--- src/rtl/axi_ad9364_pat_mon_pkg.sv ---
// Shared definitions for the AD9364 receive-side pattern monitor:
// state encodings, default test-sequence values and counter width.
package axi_ad9364_pat_mon_pkg;

  typedef enum logic [1:0] {
    ST_IDLE   = 2'd0,
    ST_SEARCH = 2'd1,
    ST_LOCKED = 2'd2,
    ST_RSVD   = 2'd3
  } state_t;

  localparam int unsigned CNT_W = 32;

  localparam logic [11:0] PAT_I1 = 12'o3777;
  localparam logic [11:0] PAT_I2 = 12'o0000;
  localparam logic [11:0] PAT_I3 = 12'o4000;
  localparam logic [11:0] PAT_Q1 = 12'o3737;
  localparam logic [11:0] PAT_Q2 = 12'o1737;
  localparam logic [11:0] PAT_Q3 = 12'o0000;

  // Sequence index advance, wrapping 2 -> 0.
  function automatic logic [1:0] next_idx(input logic [1:0] idx);
    return (idx >= 2'd2) ? 2'd0 : idx + 2'd1;
  endfunction

endpackage

--- src/rtl/axi_ad9364_pat_cnt.sv ---
// Saturating event counter with synchronous clear; clear beats increment.
module axi_ad9364_pat_cnt
  import axi_ad9364_pat_mon_pkg::*;
(
  input  logic             clk,
  input  logic             rstn,
  input  logic             inc,
  input  logic             clr,
  output logic [CNT_W-1:0] count
);

  logic [CNT_W-1:0] cnt_q;

  always_ff @(posedge clk or negedge rstn) begin
    if (!rstn) begin
      cnt_q <= '0;
    end else if (clr) begin
      cnt_q <= '0;
    end else if (inc && (cnt_q != '1)) begin
      cnt_q <= cnt_q + 1'b1;
    end
  end

  assign count = cnt_q;

endmodule

--- src/rtl/axi_ad9364_pat_mon.sv ---
// Receive-side monitor for the looped-back 3-entry I/Q test sequence:
// locks onto the sequence, flags loss of sync, counts matches and errors.
module axi_ad9364_pat_mon
  import axi_ad9364_pat_mon_pkg::*;
#(
  parameter logic [11:0] IDATA1     = PAT_I1,
  parameter logic [11:0] IDATA2     = PAT_I2,
  parameter logic [11:0] IDATA3     = PAT_I3,
  parameter logic [11:0] QDATA1     = PAT_Q1,
  parameter logic [11:0] QDATA2     = PAT_Q2,
  parameter logic [11:0] QDATA3     = PAT_Q3,
  parameter int unsigned LOCK_COUNT = 4,
  parameter int unsigned MISS_LIMIT = 3,
  parameter int unsigned TIMEOUT    = 64
) (
  input  logic             clk,
  input  logic             rstn,
  input  logic             mon_enable,
  input  logic             mon_clear,
  input  logic             adc_valid,
  input  logic [11:0]      adc_data_i1,
  input  logic [11:0]      adc_data_q1,
  input  logic             adc_status,
  output logic             mon_locked,
  output logic             mon_oos,
  output logic             mon_err,
  output logic [1:0]       mon_state,
  output logic [CNT_W-1:0] err_count,
  output logic [CNT_W-1:0] match_count
);

  state_t      state, state_nxt;
  logic [1:0]  exp_idx, idx_nxt;
  logic [3:0]  run, run_nxt;
  logic [3:0]  miss, miss_nxt;
  logic [15:0] gap, gap_nxt;
  logic [2:0]  hit;
  logic        exp_hit;
  logic [1:0]  hit_idx;
  logic        err_ev, match_ev, lose;

  assign hit[0] = (adc_data_i1 == IDATA1) && (adc_data_q1 == QDATA1);
  assign hit[1] = (adc_data_i1 == IDATA2) && (adc_data_q1 == QDATA2);
  assign hit[2] = (adc_data_i1 == IDATA3) && (adc_data_q1 == QDATA3);

  always_comb begin
    case (exp_idx)
      2'd0:    exp_hit = hit[0];
      2'd1:    exp_hit = hit[1];
      default: exp_hit = hit[2];
    endcase
    hit_idx = hit[0] ? 2'd0 : (hit[1] ? 2'd1 : 2'd2);
  end

  always_comb begin
    state_nxt = state;
    idx_nxt   = exp_idx;
    run_nxt   = run;
    miss_nxt  = miss;
    gap_nxt   = gap;
    err_ev    = 1'b0;
    match_ev  = 1'b0;
    lose      = 1'b0;
    if (!mon_enable) begin
      state_nxt = ST_IDLE;
      idx_nxt   = '0;
      run_nxt   = '0;
      miss_nxt  = '0;
      gap_nxt   = '0;
    end else begin
      case (state)
        ST_IDLE: begin
          state_nxt = ST_SEARCH;
          idx_nxt   = '0;
          run_nxt   = '0;
        end
        ST_SEARCH: begin
          if (!adc_status) begin
            run_nxt = '0;
          end else if (adc_valid) begin
            // An in-order match extends the run; any other entry restarts it at 1.
            if ((run != '0) && exp_hit) begin
              run_nxt = run + 4'd1;
              idx_nxt = next_idx(exp_idx);
            end else if (|hit) begin
              run_nxt = 4'd1;
              idx_nxt = next_idx(hit_idx);
            end else begin
              run_nxt = '0;
            end
            if (run_nxt == 4'(LOCK_COUNT)) begin
              state_nxt = ST_LOCKED;
              run_nxt   = '0;
              miss_nxt  = '0;
              gap_nxt   = '0;
            end
          end
        end
        ST_LOCKED: begin
          if (!adc_status) begin
            lose = 1'b1;
          end else if (adc_valid) begin
            // Index advances on every sample so a single bit error keeps alignment.
            idx_nxt = next_idx(exp_idx);
            gap_nxt = '0;
            if (exp_hit) begin
              match_ev = 1'b1;
              miss_nxt = '0;
            end else begin
              err_ev   = 1'b1;
              miss_nxt = miss + 4'd1;
              if (miss_nxt == 4'(MISS_LIMIT)) lose = 1'b1;
            end
          end else begin
            gap_nxt = gap + 16'd1;
            if (gap == 16'(TIMEOUT - 1)) lose = 1'b1;
          end
          if (lose) begin
            state_nxt = ST_SEARCH;
            run_nxt   = '0;
            miss_nxt  = '0;
            gap_nxt   = '0;
          end
        end
        default: state_nxt = ST_IDLE;
      endcase
    end
  end

  always_ff @(posedge clk or negedge rstn) begin
    if (!rstn) begin
      state   <= ST_IDLE;
      exp_idx <= '0;
      run     <= '0;
      miss    <= '0;
      gap     <= '0;
      mon_err <= 1'b0;
      mon_oos <= 1'b0;
    end else begin
      state   <= state_nxt;
      exp_idx <= idx_nxt;
      run     <= run_nxt;
      miss    <= miss_nxt;
      gap     <= gap_nxt;
      mon_err <= err_ev;
      mon_oos <= mon_clear ? lose : (mon_oos | lose);
    end
  end

  assign mon_locked = (state == ST_LOCKED);
  assign mon_state  = state;

  axi_ad9364_pat_cnt u_err_cnt (
    .clk   (clk),
    .rstn  (rstn),
    .inc   (err_ev),
    .clr   (mon_clear),
    .count (err_count)
  );

  axi_ad9364_pat_cnt u_match_cnt (
    .clk   (clk),
    .rstn  (rstn),
    .inc   (match_ev),
    .clr   (mon_clear),
    .count (match_count)
  );

endmodule
--- config.mk ---
export PLATFORM = ihp-sg13g2
export DESIGN_NAME = axi_ad9364_pat_mon
export DESIGN_NICKNAME = d
export VERILOG_FILES = /design/src/rtl/axi_ad9364_pat_mon_pkg.sv /design/src/rtl/axi_ad9364_pat_cnt.sv /design/src/rtl/axi_ad9364_pat_mon.sv
export SDC_FILE = /design/constraint.sdc
export NUM_CORES = 1
export LEC_CHECK = 0
export ABC_AREA = 1
export BUFFER_PORTS_ARGS = -buffer_cell sg13g2_buf_2
export CAP_MARGIN = 10
export CORE_ASPECT_RATIO = 1.1
export CORE_MARGIN = 35
export CORE_UTILIZATION = 40
export DETAILED_ROUTE_END_ITERATION = 8
export GPL_ROUTABILITY_DRIVEN = 0
export GPL_TIMING_DRIVEN = 1
export SLEW_MARGIN = 20
export SYNTH_ARGS = -nofsm -noshare
export SYNTH_HDL_FRONTEND = slang
export SYNTH_SLANG_ARGS = --single-unit
--- constraint.sdc ---
create_clock -name clk -period 5.58 [get_ports clk]
set_clock_uncertainty 0.1 [all_clocks]
set_input_delay 0.279 -clock clk [delete_from_list [all_inputs] [get_ports clk]]
set_output_delay 0.279 -clock clk [all_outputs]
set_load 0.005 [all_outputs]
After elaboration in Yosys (flattened, before gate mapping)
Cells that the tools add are included.
Word-level totals
  flip-flop bits (word level): 94
  memories: 0
  bits in writable memories: 0
  output and inout bits: 69
  input port bits: 30
  bits in read-only memories: 0
  bits in latches: 0
Cells by class
  bitwise operators: 1
  equal/unequal tests: 24
  shift operators: 0
  $mul: 0
  reduce and logical (&&, ||, !) cells: 19
  div/mod/pow operators: 0
  $lt $le $gt $ge: 2
  mux-type cells: 72
  $add $sub $neg: 7
Operator list (count)
  $mux 32: 4
  $mux 16: 7
  $mux 4: 18
  $add 32x1->32 const B: 2
  $ne 32x32->1 const B: 2
  $mux 2: 16
  $pmux 16 s2: 1
  $eq 12x11->1 const B: 2
  $logic_not 12->1: 2
  $mux 1: 21
  $add 16x1->16 const B: 1
  $eq 16x6->1 const B: 1
  $ne 3x3->1 const B: 5
  $eq 12x10->1 const B: 1
  $eq 12x12->1 const B: 1
  $pmux 2 s3: 2
  $pmux 4 s3: 1
  $reduce_and 6->1: 2
  $add 4x1->4 const B: 2
  $ne 4x3->1 const B: 2
  $ne 4x4->1 const B: 2
  $pmux 4 s2: 1
  $logic_and 1x1->1: 6
  $reduce_and 5->1: 1
  17 further kinds: 22

Depth between registers and ports, before layout
Gate-level depths: netlist (run 1).
  depth after elaboration: 15
  gate-level depth with buffers: 20
  gate-level depth less buffers: 20

Cells and area by module
A second synthesis (run 1) with hierarchy kept.
Second synthesis, totals
  cells, all modules: 800
  area, all modules: 10398.2 µm²
Modules (own cells, without submodules)
  axi_ad9364_pat_cnt: instances 2, area each 3389.3 µm², cells an instance 259, sequential area each 1567.6 µm²
  axi_ad9364_pat_mon: instances 1, area each 3619.6 µm², cells an instance 282, sequential area each 1469.7 µm²

Least setup slack after synthesis (run 1)
No wires, ideal clock.
  path type: register to register
  from: register u_err_cnt.cnt_q[0], in the netlist u_err_cnt.count[0]
  to: register u_err_cnt.cnt_q[12], in the netlist u_err_cnt.count[12]
  clock period less this slack: 2.788 ns
  data required time: 5.362 ns
  slack: 2.792 ns
  path buffers: 2
  stages on the path, launching flop included: 19
  arrival: 2.570 ns
  path through: dfrbpq_1 -> nand2_2 -> nor3_2 -> nand4_1 -> nor3_2 -> nand4_1 -> nor3_2 -> nand4_1 -> nor3_2 -> nand4_1 -> nor3_2 -> nand4_1 -> nor3_2 -> nand3_1 -> buf_4 -> nand2_2 -> buf_8 -> nand3_1 -> nand2_1
Between the ends
  cells in the longest elaborated chain, start to end: 3
RTL lines
  start: declaration: line axi_ad9364_pat_cnt.sv:12  | logic [CNT_W-1:0] cnt_q;
  start signal: assignment: line axi_ad9364_pat_cnt.sv:20  | cnt_q <= cnt_q + 1'b1;
  $add 32x1->32 / $ne 32x32->1 (equally long branches): line axi_ad9364_pat_cnt.sv:20, axi_ad9364_pat_cnt.sv:19
  $mux 32 / $logic_and 1x1->1 (equally long branches): line axi_ad9364_pat_cnt.sv:19  | end else if (inc && (cnt_q != '1)) begin
  $mux 32 / $reduce_bool 2->1 (equally long branches)
Parallel ways exist; a longest one is shown, timed or not. The select of a mux whose other input is x is not followed.
A chain may end at the register's enable or synchronous reset.

Final worst setup path (run 1)
  from: register u_err_cnt.cnt_q[0], in the netlist u_err_cnt.count[0]
  to: register u_err_cnt.cnt_q[13], in the netlist u_err_cnt.count[13]
The elaborated chain is that of the path after synthesis.

==> flow_metrics.env, run 1 <==
export IMPL_status="complete, but fails checks"
export IMPL_violations="fanout limit"
export IMPL_cap_viol_max_count=0
export IMPL_hold_viol=0
export IMPL_mappedNetlistArea_mm2=0.00996
export IMPL_cts_sinks=94
export IMPL_synth_top_area_frac=0.463
export IMPL_path_cells="nand2_2 > nor3_2 > nand4_1 > nor3_2 > nand4_1 > nor3_2 > nand4_1 > nor3_2 > nand4_1 > nor3_2 > nand4_1 > nor3_2 > nand3_1 > nand2_2 > buf_1 > buf_1 > nand2_2 > nand2_1 > nand2_1"
export IMPL_slowest_stage="nand3_1"
export IMPL_hold_class="input port to flip-flop"
export IMPL_layout_area_overhead_vs_synth_pct=17.7
export IMPL_cts_tree="built"
export IMPL_numCtsBuffers=17
export IMPL_multi_input_comb_area_mm2=0.00446
export IMPL_placedCellCount=863
export IMPL_worstMarginPinSlew_ns=0.383
export IMPL_cts_hold_buf=0
export IMPL_cp_required_ns=5.67
export IMPL_htree_num_levels=4
export IMPL_yosys_area_top_type="dfrbpq_1"
export IMPL_dp_hpwl_um=16800
export IMPL_ant_nets=0
export IMPL_drt_pre_antenna_iters=4
export IMPL_viasPerCell=5.69
export IMPL_synthTopCellsByArea="dfrbpq_1 46%, nand2_1 9.7%, nor2_1 6.9%, nand3_1 6.5%, inv_1 6.3%"
export IMPL_antennaDiodeCount=0
export IMPL_setup_ws_ns=1.91
export IMPL_num_tap_cells=0
export IMPL_root_buffer="buf_8"
export IMPL_crit_type="flip-flop to flip-flop"
export IMPL_grt_antenna_before_repair=0
export IMPL_io_buffers=98
export IMPL_fmax_mhz=273
export IMPL_period_needed_ns=3.67
export IMPL_clk_insertion_delay_late_ns=0.31
export IMPL_crit_fanout=8
export IMPL_instances_no_fill=882
export IMPL_die_h_um=235
export IMPL_power_density_mw_per_mm2=145
export IMPL_r2r_cells=19
export IMPL_cts_resized=0
export IMPL_grt_overflow_total=0
export IMPL_metal4RoutedLength_um=221
export IMPL_final_common_cell="nand2_1"
export IMPL_ys_seq_area_frac=0.463
export IMPL_start_util=0.408
export IMPL_design_area_mm2=0.0117
export IMPL_metal3_wirelength_um=9390
export IMPL_die_w_um=220
export IMPL_vias=5019
export IMPL_core_mm2=0.0244
export IMPL_pre_cts_ws_ns=1.94
export IMPL_grt_pass1_vias=4998
export IMPL_setup_viol=0
export IMPL_filler_cell_count=1492
export IMPL_clk_path_buf_depth=2
export IMPL_setup_tns_ns=0
export IMPL_yosysUniqueCellTypes=27
export IMPL_min_period_over_period=0.658
export IMPL_grt_max_degree=17
export IMPL_track_usage=0.0537
export IMPL_ys_ff_latch=94
export IMPL_drt_total_wl_um=20800
export IMPL_rsz0062_at_grt="false"
export IMPL_cts_setup_buffers=0
export IMPL_drtIter0Drc=245
export IMPL_regArea_mm2=0.00460
export IMPL_synth_area_per_cell_um2=13.4
export IMPL_crit_path_end_kind="flip-flop"
export IMPL_drv_slew=0
export IMPL_drv_fanout=1
export IMPL_wl_metal2_um=11200
export IMPL_crit_arrival_ns=3.76
export IMPL_clkTransAtPathRegs_ns=0.03
export IMPL_critPathLaunchType="flip-flop"
export IMPL_route_detailed_drc=0
export IMPL_slew_headroom=0.847
export IMPL_placed_cell_area_mm2=0.0110
export IMPL_ios=99
export IMPL_grt_first_pass_wirelength_um=32300
export IMPL_fp_dieArea_mm2=0.0519
export IMPL_wl_per_cell_um=23.6
export IMPL_syn_nets=772
export IMPL_hold_depth=3
export IMPL_rows=43
export IMPL_cpPeakStageDelay_ns=0.29
export IMPL_ir_worst_vdd_mv=3.53
export IMPL_drive_gt1_frac=0.150
export IMPL_netlist_instances=742
export IMPL_final_cell_mix="133 x nand2_1, 118 x inv_1, 98 x buf_2, 94 x nor2_1, 94 x dfrbpq_1"
export IMPL_leakage_nw=840
export IMPL_path_common_cell="nor3_2"
export IMPL_nNetsFinal=912
export IMPL_ys_warnings_count=1
==> power by group <==
| group | internal [mW] | total, mW | switching (mW) |
|---|---|---|---|
| combinational | 0.0366 | 0.118 | 0.0813 |
| sequential | 0.942 | 0.951 | 0.00937 |
| clock | 0.430 | 0.634 | 0.203 |
==> synthesized netlist by cell type <==
cell,count
nor3_2,12
buf_8,2
inv_2,1
xor2_1,3
xnor2_1,11
nand3_1,71
nand4_1,35
buf_2,5
nor3_1,50
nand2_2,4
o21ai_1,24
nor2b_1,12
buf_1,18
a221oi_1,4
nand3b_1,3
nand2_1,133
and4_1,1
nand2b_1,2
dfrbpq_1,94
and3_1,2
a21oi_1,33
or4_1,2
inv_1,116
buf_4,2
nor2_1,94
nor4_1,5
and2_1,3
==> critical path, delay by kind of cell (launching register included) <==
kind | cells | cell delay [ns]
flip-flops | 1 | 0.23
AND/OR/NAND/NOR | 17 | 2.84
buffers and inverters | 2 | 0.35
==> cell type report <==
| cell class | instances | share of cell area |
|---|---|---|
| inverters | 117 | 0.0545 |
| clock buffers | 17 | 0.0640 |
| flip-flops and latches | 94 | 0.393 |
| clock inverters | 2 | 0.000929 |
| multi-input cells | 504 | 0.381 |
| repair buffers | 148 | 0.107 |
==> state kept, by name (all words and copies together) (netlist names) <==
| signal | count |
|---|---|
| u_match_cnt.count | 32 |
| gap | 16 |
| miss | 4 |
| u_err_cnt.count | 32 |
| run | 4 |
| mon_state | 2 |
| mon_err | 1 |
| mon_oos | 1 |
| exp_idx | 2 |
==> final timing paths <==
kind                                                     start                         endpoint  slack (ns)
worst max-delay path            u_err_cnt.count[0]$_DFFE_PN0P_  u_err_cnt.count[13]$_DFFE_PN0P_        1.91
worst min-delay path                                mon_enable         mon_state[0]$_DFFE_PN0P_        0.10
worst max register to register  u_err_cnt.count[0]$_DFFE_PN0P_  u_err_cnt.count[13]$_DFFE_PN0P_        1.91
worst min register to register              gap[4]$_DFFE_PN0P_               gap[4]$_DFFE_PN0P_        0.18
max in group asynchronous                                 rstn               gap[2]$_DFFE_PN0P_        4.36
min in group asynchronous                                 rstn   u_err_cnt.count[3]$_DFFE_PN0P_        0.12
==> metrics by stage <==
| step | total power [mW] | hold slack, ns | util |
|---|---|---|---|
| 5_1_grt | 1.76 | 0.119 | 0.480 |
| 3_5_place_dp | 1.08 | 0.181 | 0.449 |
| 3_3_place_gp | 1.08 | 0.178 | 0.449 |
| 6_report | 1.70 | 0.103 | 0.480 |
| 4_1_cts | 1.72 | 0.0775 | 0.480 |
| 2_1_floorplan | 1.03 | 0.162 | - |
==> cell families (layout without fill, tap and decap cells) <==
group           count (synthesis)  in the layout  synth area share
simple gates                  429            429             0.370
buf+inv                       144            284            0.0895
flops                          94             94             0.463
compound gates                 61             61            0.0578
xor+xnor                       14             14            0.0204
==> layer usage <==
metal | vias up | global-route usage | part of all wire
Metal1 | 2773 | - | -
Metal2 | 2184 | 0.130 | 0.54
Metal3 | 60 | 0.0888 | 0.45
Metal4 | 2 | 0 | 0.011
Metal5 | - | 0 | 0.00029
Power figures use the tool's default switching activity.
==> inputs of run 2 (changes only) <==
==> constraint.sdc (replaced) <==
create_clock -name clk -period 3.3 [get_ports clk]
set_clock_uncertainty 0.1 [all_clocks]
set_input_delay 0.165 -clock clk [delete_from_list [all_inputs] [get_ports clk]]
set_output_delay 0.165 -clock clk [all_outputs]
set_load 0.005 [all_outputs]
==> flow_metrics.env, run 2 (synthesis gave the netlist of run 1 again) <==
export IMPL_status="complete, but fails checks"
export IMPL_violations="fanout limit"
export IMPL_slew_headroom=0.833
export IMPL_period_needed_ns=3.06
export IMPL_min_period_over_period=0.926
export IMPL_grt_antenna_before_repair=0
export IMPL_final_common_cell="nand2_1"
export IMPL_track_usage=0.0534
export IMPL_metal4RoutedLength_um=183
export IMPL_worstMarginPinSlew_ns=0.419
export IMPL_placed_cell_area_mm2=0.0110
export IMPL_pre_cts_ws_ns=0.143
export IMPL_root_buffer="buf_8"
export IMPL_io_buffers=98
export IMPL_crit_arrival_ns=3.14
export IMPL_clkTransAtPathRegs_ns=0.03
export IMPL_final_cell_mix="131 x nand2_1, 118 x inv_1, 106 x buf_2, 94 x nor2_1, 91 x dfrbpq_1"
export IMPL_design_area_mm2=0.0120
export IMPL_grt_pass1_vias=5116
export IMPL_power_density_mw_per_mm2=240
export IMPL_wl_metal2_um=11200
export IMPL_ios=99
export IMPL_path_cells="nand2_2 > nor3_2 > nand4_1 > nor3_2 > nand4_1 > nor3_2 > nand4_1 > nor3_2 > nand4_1 > nor3_2 > nand4_1 > nor3_2 > nand3_1 > nand2_2 > nand2_2 > buf_2 > nand2_1 > nand2_1"
export IMPL_cp_required_ns=3.39
export IMPL_start_util=0.408
export IMPL_drv_slew=0
export IMPL_layout_area_overhead_vs_synth_pct=20.3
export IMPL_setup_tns_ns=0
export IMPL_num_tap_cells=0
export IMPL_route_detailed_drc=0
export IMPL_critPathLaunchType="flip-flop"
export IMPL_path_common_cell="nor3_2"
export IMPL_rows=43
export IMPL_crit_fanout=8
export IMPL_leakage_nw=825
export IMPL_cap_viol_max_count=0
export IMPL_drive_gt1_frac=0.163
export IMPL_nNetsFinal=936
export IMPL_drt_pre_antenna_iters=4
export IMPL_cpPeakStageDelay_ns=0.23
export IMPL_clk_path_buf_depth=2
export IMPL_setup_viol=0
export IMPL_die_h_um=235
export IMPL_grt_first_pass_wirelength_um=32100
export IMPL_htree_num_levels=4
export IMPL_setup_ws_ns=0.244
export IMPL_metal3_wirelength_um=9470
export IMPL_ir_worst_vdd_mv=6.94
export IMPL_fp_dieArea_mm2=0.0519
export IMPL_whs_ns=0.0112
export IMPL_fmax_mhz=327
export IMPL_crit_type="flip-flop to flip-flop"
export IMPL_drt_total_wl_um=20800
export IMPL_numCtsBuffers=17
export IMPL_wl_per_cell_um=23.0
export IMPL_drtIter0Drc=187
export IMPL_cts_tree="built"
export IMPL_core_mm2=0.0244
export IMPL_cts_sinks=94
export IMPL_vias=5091
export IMPL_antennaDiodeCount=0
export IMPL_ant_nets=0
export IMPL_clk_insertion_delay_late_ns=0.31
export IMPL_grt_overflow_total=0
export IMPL_viasPerCell=5.62
export IMPL_grt_max_degree=17
export IMPL_dp_hpwl_um=16700
export IMPL_filler_cell_count=1502
export IMPL_crit_path_end_kind="flip-flop"
export IMPL_hold_viol=0
export IMPL_die_w_um=220
export IMPL_slowest_stage="nand4_1"
export IMPL_drv_fanout=1
export IMPL_hold_class="input port to asynchronous set/reset pin"
run 2: layout make-up:
cell class | count | area (um^2) | share of cell area
sequential | 94 | 4610 | 0.385
multi-input combinational | 504 | 4470 | 0.373
timing repair buffer | 172 | 1500 | 0.125
clock buffer | 17 | 749 | 0.0626
clock inverter | 2 | 10.9 | 0.000909
inverter | 117 | 639 | 0.0533
run 2: final timing paths:
path / slack [ns] / startpoint / cells after the start / endpoint
min in group clk: 0.06 / adc_data_i1[11] / 4 / exp_idx[1]$_DFFE_PN0P_
worst min register to register: 0.18 / gap[15]$_DFFE_PN0P_ / 1 / gap[15]$_DFFE_PN0P_
max in group asynchronous: 2.35 / rstn / 4 / u_match_cnt.count[9]$_DFFE_PN0P_
worst max register to register: 0.24 / u_match_cnt.count[0]$_DFFE_PN0P_ / 18 / u_match_cnt.count[4]$_DFFE_PN0P_
worst min-delay path: 0.01 / rstn / 1 / gap[7]$_DFFE_PN0P_
worst max-delay path: 0.24 / u_match_cnt.count[0]$_DFFE_PN0P_ / 18 / u_match_cnt.count[4]$_DFFE_PN0P_
run 2: power breakdown:
| part | switching (mW) | total (mW) | internal, mW |
|---|---|---|---|
| Sequential | 0.0154 | 1.61 | 1.59 |
| Clock | 0.341 | 1.07 | 0.727 |
| Combinational | 0.136 | 0.200 | 0.0638 |
| Total | 0.492 | 2.88 | 2.38 |
run 2: what timing repair did:
action                                  CTS  global route
hold endpoints to repair                  2             0
hold buffers                              2             0
resized for setup                         0            14
setup buffers                             0            14
endpoints found under the setup margin    0            28
run 2: metal layers:
| layer | vias to the layer above | global-route usage | part of all wire |
|---|---|---|---|
| Metal5 | - | 0 | 0 |
| Metal4 | 0 | 0 | 0.0088 |
| Metal3 | 59 | 0.0899 | 0.45 |
| Metal2 | 2217 | 0.128 | 0.54 |
| Metal1 | 2815 | - | - |
run 2: critical path: cells and delay by family (launching register included):
family / cells / cell delay (ns)
buf+inv: 1 / 0.15
flops: 1 / 0.21
simple gates: 17 / 2.47
run 2: stage by stage:
stage	utilization	total power [mW]	cells
floorplan	-	1.74	742
global placement	0.452	1.82	871
detailed placement	0.452	1.82	871
CTS	0.484	2.90	892
global route	0.490	2.97	906
finish	0.490	2.88	906
==> inputs of run 3 (changes only) <==
--- a/config.mk
+++ b/config.mk
@@ -14,6 +14,7 @@
 export DETAILED_ROUTE_END_ITERATION = 8
 export GPL_ROUTABILITY_DRIVEN = 0
 export GPL_TIMING_DRIVEN = 1
+export PLACE_DENSITY = 0.7
 export SLEW_MARGIN = 20
 export SYNTH_ARGS = -nofsm -noshare
 export SYNTH_HDL_FRONTEND = slang
==> flow_metrics.env, run 3 (synthesis gave the netlist of run 1 again) <==
export IMPL_power_density_mw_per_mm2=241
export IMPL_root_buffer="buf_8"
export IMPL_wl_per_cell_um=22.7
export IMPL_ant_nets=0
export IMPL_path_common_cell="nor3_2"
export IMPL_drive_gt1_frac=0.154
export IMPL_clockPowerShare=0.371
export IMPL_drv_slew=0
export IMPL_p_int_mw=2.38
export IMPL_vias=5157
export IMPL_setup_ws_ns=0.253
export IMPL_cts_sinks=94
export IMPL_final_common_cell="nand2_1"
export IMPL_clk_path_buf_depth=2
export IMPL_grt_max_degree=17
export IMPL_hold_viol=0
export IMPL_metal3_wirelength_um=9330
export IMPL_reg2reg_from="u_err_cnt.count[0]$_DFFE_PN0P_"
export IMPL_ios=99
export IMPL_r2r_end="u_err_cnt.count[5]$_DFFE_PN0P_"
export IMPL_grt_pass1_vias=4904
export IMPL_slowest_stage="dfrbpq_1"
export IMPL_cap_viol_max_count=0
export IMPL_hold_class="input port to asynchronous set/reset pin"
export IMPL_die_h_um=235
export IMPL_grt_overflow_total=0
export IMPL_drv_fanout=1
export IMPL_fmax_mhz=328
export IMPL_io_buffers=98
export IMPL_ir_worst_vdd_mv=5.52
export IMPL_die_w_um=220
export IMPL_crit_type="flip-flop to flip-flop"
export IMPL_viasPerCell=5.65
export IMPL_clkTransAtPathRegs_ns=0.03
export IMPL_placedCellCount=870
export IMPL_metal4RoutedLength_um=247
export IMPL_drt_pre_antenna_iters=5
export IMPL_setup_tns_ns=0
export IMPL_crit_arrival_ns=3.12
export IMPL_htree_num_levels=4
export IMPL_fp_dieArea_mm2=0.0519
export IMPL_drtIter0Drc=297
export IMPL_rows=43
export IMPL_numCtsBuffers=17
export IMPL_period_needed_ns=3.05
export IMPL_switchingPower_mw=0.496
export IMPL_antennaDiodeCount=0
export IMPL_instances_no_fill=913
export IMPL_grt_first_pass_wirelength_um=31900
export IMPL_clk_insertion_delay_late_ns=0.31
export IMPL_crit_path_end_kind="flip-flop"
export IMPL_path_depth=21
export IMPL_layout_area_overhead_vs_synth_pct=20.3
export IMPL_crit_start="u_err_cnt.count[0]$_DFFE_PN0P_"
export IMPL_min_period_over_period=0.923
export IMPL_power_mw=2.88
export IMPL_cpLargestDelayFamily="simple AND/OR/NAND/NOR gates"
export IMPL_fin_util=0.490
export IMPL_cp_required_ns=3.37
export IMPL_wl_metal2_um=11100
export IMPL_path_cells="nand2_2 > nor3_2 > nand4_1 > buf_2 > nor3_2 > nand4_1 > buf_2 > nor3_2 > nand4_1 > nor3_2 > nand4_1 > nor3_2 > nand4_1 > buf_2 > nor3_2 > nand3_1 > buf_2 > buf_1 > nand2_1 > nand2_1 > a21oi_1"
export IMPL_nNetsFinal=943
export IMPL_path_buf_inv=5
export IMPL_route_detailed_drc=0
export IMPL_core_mm2=0.0244
export IMPL_drt_total_wl_um=20700
export IMPL_worstMarginPinSlew_ns=0.379
export IMPL_status="complete, but fails checks"
export IMPL_p_comb_frac=0.070
export IMPL_r2r_cells=21
export IMPL_leakage_nw=833
export IMPL_num_tap_cells=0
export IMPL_final_cell_mix="132 x nand2_1, 118 x inv_1, 106 x buf_2, 94 x nor2_1, 94 x dfrbpq_1"
export IMPL_slew_headroom=0.849
export IMPL_setup_viol=0
export IMPL_grt_antenna_before_repair=0
export IMPL_crit_fanout=8
export IMPL_critPathLaunchType="flip-flop"
export IMPL_switching_share=0.172
export IMPL_pre_cts_ws_ns=0.0598
export IMPL_seqPwrFrac=0.558
export IMPL_filler_cell_count=1464
export IMPL_cts_tree="built"
export IMPL_start_util=0.408
export IMPL_reg2reg_slack_ns=0.25
export IMPL_dp_hpwl_um=16600
export IMPL_violations="fanout limit"
export IMPL_crit_end="u_err_cnt.count[5]$_DFFE_PN0P_"
export IMPL_track_usage=0.0530
export IMPL_cpPeakStageDelay_ns=0.24
[run 3: worst min path at each step]
stage | start | endpoint | slack, ns | cells after the start
floorplan | rstn | exp_idx[0]$_DFFE_PN0P_ | 0.16 | 0
global placement | gap[15]$_DFFE_PN0P_ | gap[15]$_DFFE_PN0P_ | 0.17 | 1
detailed placement | gap[4]$_DFFE_PN0P_ | gap[4]$_DFFE_PN0P_ | 0.18 | 2
CTS | rstn | u_err_cnt.count[6]$_DFFE_PN0P_ | 0.004 | 1
global route | rstn | u_err_cnt.count[6]$_DFFE_PN0P_ | 0.02 | 1
finish | rstn | u_err_cnt.count[6]$_DFFE_PN0P_ | 0.02 | 1
[run 3: final cells by class]
class / instances / area [um^2] / share of cell area
multi-input cells: 504 / 4460 / 0.373
clock inverters: 2 / 10.9 / 0.000909
clock buffers: 17 / 749 / 0.0626
repair buffers: 179 / 1510 / 0.126
inverters: 117 / 639 / 0.0533
flip-flops and latches: 94 / 4600 / 0.384
[run 3: what timing repair did]
item / 4_1_cts / 5_1_grt
setup buffers: 0 / 22
resized for setup: 0 / 5
endpoints found under the setup margin: 0 / 59
hold endpoints to repair: 2 / 0
hold buffers: 2 / 0
[run 3: layer usage]
layer | share of wire | track usage | up-vias
Metal1 | - | - | 2842
Metal2 | 0.54 | 0.130 | 2240
Metal3 | 0.45 | 0.0865 | 70
Metal4 | 0.012 | 0 | 5
Metal5 | 0.00068 | 0 | -
[run 3: metrics by stage]
step | hold slack [ns] | instance area (um^2)
after floorplan | 0.162 | 9960
after global placement | 0.174 | 11000
after detailed placement | 0.178 | 11000
after CTS | 0.00391 | 11800
after global routing | 0.0177 | 12000
final | 0.0166 | 12000
[run 3: power groups by stage]
stage | Sequential, mW | Clock, mW | Combinational (mW)
final | 1.61 | 1.07 | 0.202
after global routing | 1.61 | 1.14 | 0.231
after CTS | 1.61 | 1.09 | 0.205
after detailed placement | 1.62 | 0 | 0.202
after global placement | 1.62 | 0 | 0.199
after floorplan | 1.62 | 0 | 0.118
[run 3: worst register-to-register path, delay by kind of cell, from the launching register on]
family / cells / stage delay (ns)
compound gates: 1 / 0.07
buf+inv: 5 / 0.62
simple gates: 15 / 1.88
flops: 1 / 0.24
